--- src/rtl/mbist_counter.sv ---
// MBIST test-sequence counter: one raw count register split into pattern, pass and address
// fields, with the terminal-count flag the controller needs to leave the TEST state.
module mbist_counter #(
    parameter int ADDR_W = 4,
    parameter int PAT_W  = 3,
    localparam int N     = PAT_W + 1 + ADDR_W
) (
    input  logic              clk,
    input  logic              rst,
    input  logic              ld,
    input  logic              en,
    input  logic              dir,
    output logic [ADDR_W-1:0] addr,
    output logic              rw,
    output logic [PAT_W-1:0]  pat_sel,
    output logic              cout,
    output logic [N-1:0]      cnt
);

    localparam logic [N-1:0] CNT_ONE = {{(N-1){1'b0}}, 1'b1};

    logic [N-1:0]      cnt_reg;
    logic [N-1:0]      cnt_next;
    logic [ADDR_W-1:0] addr_raw;

    // ld wins over en so the controller can restart the sweep regardless of NbarT.
    always_comb begin
        cnt_next = cnt_reg;
        if (ld) begin
            cnt_next = '0;
        end else if (en) begin
            cnt_next = cnt_reg + CNT_ONE;
        end
    end

    always_ff @(posedge clk or posedge rst) begin
        if (rst) begin
            cnt_reg <= '0;
        end else begin
            cnt_reg <= cnt_next;
        end
    end

    assign addr_raw = cnt_reg[ADDR_W-1:0];
    assign rw       = cnt_reg[ADDR_W];
    assign pat_sel  = cnt_reg[N-1:ADDR_W+1];
    assign cnt      = cnt_reg;

    // Descending order is the bitwise complement, so dir can flip mid-sweep without touching cnt.
    genvar gi;
    generate
        for (gi = 0; gi < ADDR_W; gi++) begin : g_addr
            assign addr[gi] = addr_raw[gi] ^ dir;
        end
    endgenerate

    // Zero-cycle flag: the controller sees it during the last enabled cycle of the sweep.
    assign cout = en & ~ld & (&cnt_reg);

endmodule

--- config.mk ---
export PLATFORM = asap7
export DESIGN_NAME = mbist_counter
export DESIGN_NICKNAME = d
export VERILOG_FILES = /design/src/rtl/mbist_counter.sv
export SDC_FILE = /design/constraint.sdc
export NUM_CORES = 1
export LEC_CHECK = 0
export BUFFER_PORTS_ARGS = -buffer_cell BUFx2_ASAP7_75t_R
export CORE_MARGIN = 1
export CORE_UTILIZATION = 49
export CORNER = WC
export DETAILED_ROUTE_END_ITERATION = 16
export MAX_ROUTING_LAYER = M5
export PLACE_DENSITY = 0.75
export SYNTH_ARGS = -nofsm -noshare
export SYNTH_HDL_FRONTEND = slang
export SYNTH_SLANG_ARGS = --single-unit
--- constraint.sdc ---
# times in ps, capacitances in fF
create_clock -name clk -period 450 [get_ports clk]
set_input_delay 22.5 -clock clk [delete_from_list [all_inputs] [get_ports clk]]
set_output_delay 22.5 -clock clk [all_outputs]
set_load 1 [all_outputs]
==> out/qor.csv, run 1 <==
metric,value,unit
diode count,0,
Post-synth ARST share,1.00,
"antenna viol nets, final",0,
worst endpoint data arrival time,376,ps
placer congestion estimate,0.503,
pre-CTS setup slack,102,ps
fmax,2510,MHz
r2r setup slk,99,ps
CORE AREA,16.6,µm²
max-cap violations,0,
setup TNS,0,ps
Die H,6.14,µm
post-detail-place hpwl,120,µm
Clock Latency Late Sink,55,ps
fin crit period,398,ps
Pwr Total,28.7,µW
fin cells,120,
gr ovfl total,0,
status,"complete, no violations",
vias in the first global route,590,
critical-path cell list,"NOR2x1, AND5x1, AND3x1, BUFx2",
final number of hold-violating endpoints,0,
max-slew violations,0,
Worst R2R End,cnt[6]$_DFFE_PP0P_,
fin crit share,0.885,
synth cell count leaders,"11 x INVx1, 8 x DFFASRHQNx1, 7 x BUFx2, 5 x XNOR2x2",
cell count after synthesis,65,
CP Max Fanout,6,
drt total wl,151,µm
RR Startpoint,cnt[0]$_DFFE_PP0P_,
Max Buffers Root-to-Sink,2,
post-synth top area share,0.362,
port bufs,21,
Final #Nets,97,
register area share after synthesis,0.362,
Clock Skew,3.04,ps
initial core utilization,0.504,
"Slowest-stage cell, CP",DFFASRHQNx1,
most common cell in the netlist,INVx1,
register share of total power,0.375,
Combinational Power Share,0.245,
worst hold path class,primary input to async pin,
Cell Count Post-Placement,115,
Crit path largest cell delay,126,ps
Clock Pin Slew Worst Setup and Hold Paths,24,ps
M4 WL,15,µm
# DRC,0,
Root Buffer Master,BUFx2,
CTS resizes,0,
Startpoint Class,flip-flop,
CTS tree,built,
Critical Path End Type,output port,
Filler cells,109,
die area,37.7,µm²
worst slew pin tran,109,ps
Site Rows,15,
pin count of the biggest net entering global routing,10,
#FFs+latches synth,8,
Top-Level Pins,22,
Max VDD drop,0.563,mV
DRT Pass-1 Iters,2,
Power Density,2650,mW/mm²
TritonCTS buffer count,3,
"Cell Area, Synth",8.38,µm²
total track usage,0.0703,
first-pass GRT wire length,240,µm
post-route worst setup slack,51.8,ps
P_sw,9.68,µW
vias post-DR,639,
switching share of power,0.337,
setup bufs post-CTS,0,
Final setup viols,0,
number of flip-flops in the largest register,8,
R2R depth,3,
vias per cell,5.33,
Mean Syn Cell Area,0.129,µm²
detailed-route wire length per cell,1.26,µm
share of cells above drive strength 1,0.433,
Leakage,0.117,µW
H-tree levels,1,
top_reg_cell synth,DFFASRHQNx1,
"Req. time, crit path",428,ps
"CP delay by family, top",simple AND/OR/NAND/NOR gates,
Critical path buffers and inverters,1,
synth warn,1,
clock share of power,0.380,
Internal,18.9,µW
unrepaired setup endpoints after global routing,false,
cell taking the most area after synthesis,DFFASRHQNx1,
Crit Path Class,flip-flop to output port,
Die Wd,6.14,µm
Synth area leaders,"DFFASRHQNx1 36%, XNOR2x2 9.6%, BUFx2 6.1%",
M2 WL,52,µm
Iter 0 DRT Violations,3,
synth unique cells,22,
relative slew slack,0.659,
Area Overhead vs Synth,29.6,%
Clock Sinks,8,
WL M3,70,µm
## worst max path at each step
stage / start / cells past startpoint / endpoint
finish: cnt[0]$_DFFE_PP0P_ / 4 / cout
global route: cnt[0]$_DFFE_PP0P_ / 4 / cout
CTS: cnt[0]$_DFFE_PP0P_ / 4 / cout
detailed placement: cnt[0]$_DFFE_PP0P_ / 3 / cnt[6]$_DFFE_PP0P_
global placement: cnt[0]$_DFFE_PP0P_ / 3 / cnt[6]$_DFFE_PP0P_
floorplan: cnt[0]$_DFFE_PP0P_ / 3 / cnt[6]$_DFFE_PP0P_
## worst register-to-register path: cells and delay by family, from the launching register on
| family | cells | stage delay [ps] |
|---|---|---|
| AOI/OAI and AO/OA | 1 | 15 |
| DFF | 1 | 126 |
| and+or+nand+nor | 2 | 181 |
## timing repair
item	4_1_cts	5_1_grt
hold buffers	2	0
hold endpoints to repair	9	0
endpoints found under the setup margin	0	0
## cells in the final DEF (no fill, tap or decap)
cell type    Yosys  final
AND2x2           1      1
AND3x1           4      4
AND4x1           1      1
AND5x1           2      2
AO21x1           2      2
AO31x2           1      1
BUFx2            7     26
DFFASRHQNx1      8      8
INVx1           11     11
NAND2x1          1      1
NOR2x1           4      4
NOR3x1           1      1
OA211x2          1      1
OA31x2           1      1
OAI21x1          3      3
OR2x2            4      4
OR3x1            2      2
OR4x1            2      2
OR5x1            2      2
TIEHIx1          1      8
XNOR2x2          5      5
## metrics by stage
step	hold slack, ps	util	area, µm²
global route	17.3	0.654	10.9
CTS	15.4	0.654	10.9
global placement	54.9	0.632	10.5
detailed placement	56.3	0.632	10.5
finish	14.9	0.654	10.9
floorplan	20.5	-	8.69
## power groups by stage
stage	registers, µW	clock network [µW]	logic [µW]
after floorplan	10.9	0	4.84
after global placement	10.9	0	6.89
after detailed placement	11.0	0	6.85
after CTS	10.8	11.1	7.09
after global routing	10.9	11.6	7.42
final	10.8	10.9	7.04
## cell families after synthesis
group / Yosys count / share of synthesized area
XOR/XNOR: 5 / 0.0957
AND/OR/NAND/NOR: 24 / 0.278
AO/OA/AOI/OAI: 8 / 0.130
flip-flops: 8 / 0.362
buffers and inverters: 19 / 0.129
other: 1 / 0.00522
## metal layers
layer	part of all wire	vias up	track usage
M5	0.079	0	0.0437
M3	0.46	46	0.103
M4	0.099	14	0.0165
M1	-	253	-
M2	0.34	326	0.103
M7	0	-	-
M6	0	0	-
## cell type report
cell class	count	area [µm²]	share of cell area
Inverter	11	0.481	0.0443
Sequential cell	8	3.03	0.279
Timing Repair Buffer	23	1.68	0.154
Tie cell	8	0.350	0.0322
Clock buffer	3	0.219	0.0201
Multi-Input combinational cell	37	4.23	0.389
Tap cell	30	0.875	0.0805
No activity file was read; power rests on OpenSTA's default activity.
==> inputs of run 2 (changes only) <==
Settings changed: CELL_PAD_IN_SITES_DETAIL_PLACEMENT set to 1, CELL_PAD_IN_SITES_GLOBAL_PLACEMENT set to 1, CORE_UTILIZATION 49 to 37, PLACE_DENSITY 0.75 to 0.74.
==> out/qor.csv, run 2 (same netlist as run 1, synthesis figures left out) <==
metric,value,unit,change
Clock Pin Slew Worst Setup and Hold Paths,21,ps,was 24 ps
r2r setup slk,97,ps,was 99 ps
Area Overhead vs Synth,30.1,%,was 29.6%
fmax,2520,MHz,was 2510 MHz
CORE AREA,21.6,µm²,was 16.6 µm²
Hold Path Depth,2,,
CTS resizes,0,,unchanged
pin count of the biggest net entering global routing,10,,unchanged
DRT Pass-1 Iters,4,,was 2
worst endpoint data arrival time,375,ps,was 376 ps
gr ovfl total,0,,unchanged
detailed-route wire length per cell,1.37,µm,was 1.26 µm
Worst R2R End,cnt[6]$_DFFE_PP0P_,,unchanged
diode count,0,,unchanged
Filler cells,171,,was 109
relative slew slack,0.663,,was 0.659
register area,3.03,µm²,unchanged
Die Wd,6.76,µm,was 6.14 µm
Max VDD drop,1.14,mV,was 0.563 mV
"Core Util, Final",0.506,,was 0.654
setup TNS,0,ps,unchanged
RR Startpoint,cnt[0]$_DFFE_PP0P_,,unchanged
Die H,6.76,µm,was 6.14 µm
die area,45.7,µm²,was 37.7 µm²
Clock Skew,3.61,ps,was 3.04 ps
Final #Nets,96,,was 97
CTS tree,built,,unchanged
Clock Latency Late Sink,54,ps,was 55 ps
fin crit share,0.883,,was 0.885
Max Buffers Root-to-Sink,2,,unchanged
first-pass GRT wire length,279,µm,was 240 µm
post-detail-place hpwl,139,µm,was 120 µm
number of flip-flops in the largest register,8,,unchanged
TritonCTS buffer count,3,,unchanged
worst hold path class,primary input to flip-flop,,was primary input to async pin
initial core utilization,0.389,,was 0.504
R2R depth,3,,unchanged
Top-Level Pins,22,,unchanged
vias post-DR,613,,was 639
pre-CTS setup slack,98.3,ps,was 102 ps
Root Buffer Master,BUFx2,,unchanged
hold_sp,ld,,
final number of hold-violating endpoints,0,,unchanged
H-tree levels,1,,unchanged
max-slew violations,0,,unchanged
placer congestion estimate,0.519,,was 0.503
CP Max Fanout,6,,unchanged
vias per cell,4.98,,was 5.33
worst hold margin,3.38,ps,was 14.9 ps
Iter 0 DRT Violations,13,,was 3
Critical Path End Type,output port,,unchanged
total track usage,0.0650,,was 0.0703
Multi-input gate area,4.23,µm²,unchanged
vias in the first global route,635,,was 590
# DRC,0,,unchanged
share of cells above drive strength 1,0.427,,was 0.433
Crit Path Class,flip-flop to output port,,unchanged
"most common cell after layout, fill and taps aside",BUFx2,,unchanged
Startpoint Class,flip-flop,,unchanged
"antenna viol nets, final",0,,unchanged
status,"complete, no violations",,unchanged
max-cap violations,0,,unchanged
most frequent cells in the layout,"25 x BUFx2, 11 x INVx1, 8 x DFFASRHQNx1, 8 x TIEHIx1, 5 x XNOR2x2",,"was 26 x BUFx2, 11 x INVx1, 8 x DFFASRHQNx1, 8 x TIEHIx1, 5 x XNOR2x2"
Leakage,0.116,µW,was 0.117 µW
WHS Endpoint,cnt[5]$_DFFE_PP0P_,,
port bufs,21,,unchanged
Site Rows,17,,was 15
Power Density,2580,mW/mm²,was 2650 mW/mm²
unrepaired setup endpoints after global routing,false,,unchanged
Final setup viols,0,,unchanged
worst slew pin tran,108,ps,was 109 ps
post-route worst setup slack,52.4,ps,was 51.8 ps
drt total wl,168,µm,was 151 µm
fin crit period,398,ps,about the same
Clock Sinks,8,,unchanged
"Req. time, crit path",428,ps,about the same
## run 2: cell count changes in the layout (fill, tap and decap cells not counted)
cell	before	now
BUFx2	26	25
## run 2: through the flow
| stage | cell area (µm²) | total power, µW | instances |
|---|---|---|---|
| 3_3_place_gp | 10.6 | 17.9 | 119 |
| 6_report | 10.9 | 28.1 | 123 |
| 3_5_place_dp | 10.6 | 17.9 | 119 |
| 4_1_cts | 10.9 | 28.4 | 123 |
| 2_1_floorplan | 8.69 | 15.7 | 72 |
| 5_1_grt | 10.9 | 29.4 | 123 |
## run 2: worst max path at each step
| stage | startpoint | endpoint | depth (start not counted) |
|---|---|---|---|
| 2_1_floorplan | cnt[0]$_DFFE_PP0P_ | cnt[6]$_DFFE_PP0P_ | 3 |
| 3_3_place_gp | cnt[0]$_DFFE_PP0P_ | cnt[6]$_DFFE_PP0P_ | 3 |
| 3_5_place_dp | cnt[0]$_DFFE_PP0P_ | cnt[6]$_DFFE_PP0P_ | 3 |
| 4_1_cts | cnt[0]$_DFFE_PP0P_ | cout | 4 |
| 5_1_grt | cnt[0]$_DFFE_PP0P_ | cout | 4 |
| 6_report | cnt[0]$_DFFE_PP0P_ | cout | 4 |
## run 2: final cells by class
cell class,count,share of cell area
tie cells,8,0.0321
multi-input cells,37,0.388
repair buffers,22,0.147
clock buffers,3,0.0201
inverters,11,0.0441
well taps,34,0.0909
flip-flops and latches,8,0.278
## run 2: worst max-delay path, cell delays in order (launching register included)
cell and delay (ps):
DFFASRHQNx1 126, NOR2x1 58, AND5x1 72, AND3x1 37, BUFx2 28
## run 2: repair_timing
item                      4_1_cts  5_1_grt
hold buffers                    1        0
setup buffers                   0        0
hold endpoints to repair        8        0
## run 2: metal layers
metal / share of wire / wire, µm / vias to the layer above / GRT usage
M7: 0 / 0 / - / -
M3: 0.46 / 77 / 25 / 0.0945
M1: - / - / 251 / -
M6: 0 / 0 / 0 / -
M5: 0.054 / 9 / 0 / 0.0187
M4: 0.083 / 14 / 10 / 0.0269
M2: 0.40 / 67 / 327 / 0.105
## run 2: power breakdown
part / total [µW] / internal, µW / switching [µW]
Clock: 10.3 / 5.28 / 5.06
Combinational: 6.98 / 3.55 / 3.33
Sequential: 10.8 / 10.0 / 0.770
==> inputs of run 3 (changes only) <==
Settings changed: CORE_MARGIN 1 to 1.2, PLACE_DENSITY 0.74 to not set, PLACE_DENSITY_LB_ADDON set to 0.1.
==> out/qor.csv, run 3 (same netlist as run 1, synthesis figures left out) <==
metric,value,unit,change
status,"complete, no violations",,unchanged
final number of hold-violating endpoints,0,,unchanged
vias post-DR,649,,was 613
DRT Pass-1 Iters,2,,was 4
placer congestion estimate,0.481,,was 0.519
Crit Path Class,flip-flop to output port,,unchanged
first-pass GRT wire length,292,µm,was 279 µm
number of flip-flops in the largest register,8,,unchanged
Power Density,2650,mW/mm²,was 2580 mW/mm²
register share of total power,0.371,,was 0.384
CTS resizes,0,,unchanged
R2R depth,3,,unchanged
relative slew slack,0.651,,was 0.663
unrepaired setup endpoints after global routing,false,,unchanged
"CP delay by family, top",simple AND/OR/NAND/NOR gates,,unchanged
Crit path largest cell delay,128,ps,was 126 ps
# DRC,0,,unchanged
gr ovfl total,0,,unchanged
port bufs,21,,unchanged
Root Buffer Master,BUFx2,,unchanged
WL M3,72,µm,was 77 µm
Critical path buffers and inverters,1,,unchanged
"Slowest-stage cell, CP",DFFASRHQNx1,,unchanged
Final setup viols,0,,unchanged
H-tree levels,1,,unchanged
max-cap violations,0,,unchanged
setup TNS,0,ps,unchanged
switching share of power,0.345,,was 0.326
Site Rows,17,,unchanged
critical-path cell list,"NOR2x1, AND5x1, AND3x1, BUFx2",,unchanged
clock share of power,0.384,,was 0.368
Worst R2R End,cnt[6]$_DFFE_PP0P_,,unchanged
worst hold path class,primary input to async pin,,was primary input to flip-flop
Area Overhead vs Synth,31.0,%,was 30.1%
Die H,7.16,µm,was 6.76 µm
"antenna viol nets, final",0,,unchanged
most frequent cells in the layout,"26 x BUFx2, 11 x INVx1, 8 x DFFASRHQNx1, 8 x TIEHIx1, 5 x XNOR2x2",,"was 25 x BUFx2, 11 x INVx1, 8 x DFFASRHQNx1, 8 x TIEHIx1, 5 x XNOR2x2"
Internal,19.0,µW,was 18.9 µW
"Req. time, crit path",428,ps,about the same
M2 WL,83,µm,was 67 µm
r2r setup slk,99,ps,was 97 ps
Clock Latency Late Sink,55,ps,was 54 ps
P_sw,10.0,µW,was 9.16 µW
Startpoint Class,flip-flop,,unchanged
die area,51.3,µm²,was 45.7 µm²
drt total wl,175,µm,was 168 µm
RR Startpoint,cnt[0]$_DFFE_PP0P_,,unchanged
initial core utilization,0.389,,unchanged
Combinational Power Share,0.245,,was 0.248
"Core Util, Final",0.509,,was 0.506
pin count of the biggest net entering global routing,10,,unchanged
total track usage,0.0594,,was 0.0650
Max Buffers Root-to-Sink,2,,unchanged
vias per cell,5.23,,was 4.98
M4 WL,7,µm,was 14 µm
vias in the first global route,660,,was 635
Critical Path End Type,output port,,unchanged
pre-CTS setup slack,100,ps,was 98.3 ps
share of cells above drive strength 1,0.433,,was 0.427
Iter 0 DRT Violations,16,,was 13
fin crit period,403,ps,was 398 ps
max-slew violations,0,,unchanged
Top-Level Pins,22,,unchanged
fmax,2480,MHz,was 2520 MHz
post-detail-place hpwl,140,µm,was 139 µm
Max VDD drop,0.911,mV,was 1.14 mV
Final #Nets,97,,was 96
Clock Sinks,8,,unchanged
worst slew pin tran,112,ps,was 108 ps
Leakage,0.117,µW,was 0.116 µW
CORE AREA,21.6,µm²,unchanged
CTS tree,built,,unchanged
Die Wd,7.16,µm,was 6.76 µm
setup bufs post-CTS,0,,unchanged
detailed-route wire length per cell,1.41,µm,was 1.37 µm
post-route worst setup slack,47.2,ps,was 52.4 ps
worst endpoint data arrival time,380,ps,was 375 ps
diode count,0,,unchanged
fin crit share,0.895,,was 0.883
TritonCTS buffer count,3,,unchanged
"most common cell after layout, fill and taps aside",BUFx2,,unchanged
Clock Skew,2.83,ps,was 3.61 ps
CP Max Fanout,6,,unchanged
Clock Pin Slew Worst Setup and Hold Paths,25,ps,was 21 ps
run 3: changes by cell type in the layout (fill, tap and decap cells not counted), sizes merged:
cell and change:
BUF +1
run 3: worst register-to-register path: cells and delay by family (launching register included):
| kind | cells | stage delay, ps |
|---|---|---|
| AO/OA/AOI/OAI | 1 | 15 |
| AND/OR/NAND/NOR | 2 | 179 |
| flip-flops | 1 | 128 |
run 3: how the worst max path moves through the flow:
stage                                   from                  to  slack (ps)  depth (start not counted)
final                     cnt[0]$_DFFE_PP0P_                cout          47                          4
after global routing      cnt[0]$_DFFE_PP0P_                cout          34                          4
after CTS                 cnt[0]$_DFFE_PP0P_                cout          47                          4
after detailed placement  cnt[0]$_DFFE_PP0P_  cnt[6]$_DFFE_PP0P_         100                          3
after global placement    cnt[0]$_DFFE_PP0P_  cnt[6]$_DFFE_PP0P_         104                          3
after floorplan           cnt[0]$_DFFE_PP0P_  cnt[6]$_DFFE_PP0P_         116                          3
run 3: timing repair:
item,CTS,global route
hold endpoints to repair,9,0
endpoints found under the setup margin,0,0
hold buffers,2,0
run 3: layout make-up:
class	count	area (µm²)
tie	8	0.350
timing repair buffer	23	1.68
fill	162	10.6
clock buffer	3	0.219
inverter	11	0.481
multi-input combinational	37	4.23
tap	34	0.991
sequential	8	3.03
run 3: power by group through the flow:
| stage | sequential (µW) | clock (µW) | combinational, µW |
|---|---|---|---|
| global route | 10.8 | 12.1 | 7.63 |
| CTS | 10.8 | 11.4 | 7.20 |
| floorplan | 10.9 | 0 | 4.84 |
| detailed placement | 11.0 | 0 | 6.96 |
| finish | 10.8 | 11.2 | 7.12 |
| global placement | 11.0 | 0 | 6.99 |
run 3: stage by stage:
stage / hold slack, ps / cells / power [µW] / instance area [µm²]
floorplan: 20.5 / 72 / 15.7 / 8.69
global placement: 57.1 / 119 / 18.0 / 10.6
detailed placement: 57.0 / 119 / 18.0 / 10.6
CTS: 16.0 / 124 / 29.4 / 11.0
global route: 20.4 / 124 / 30.5 / 11.0
finish: 14.9 / 124 / 29.1 / 11.0
run 3: metal layers:
layer  track usage  vias up  share of wire
M6               -        0              0
M5          0.0314        0          0.069
M2           0.107      354           0.47
M3          0.0751       29           0.41
M1               -      253              -
M4          0.0124       13          0.040
M7               -        -              0
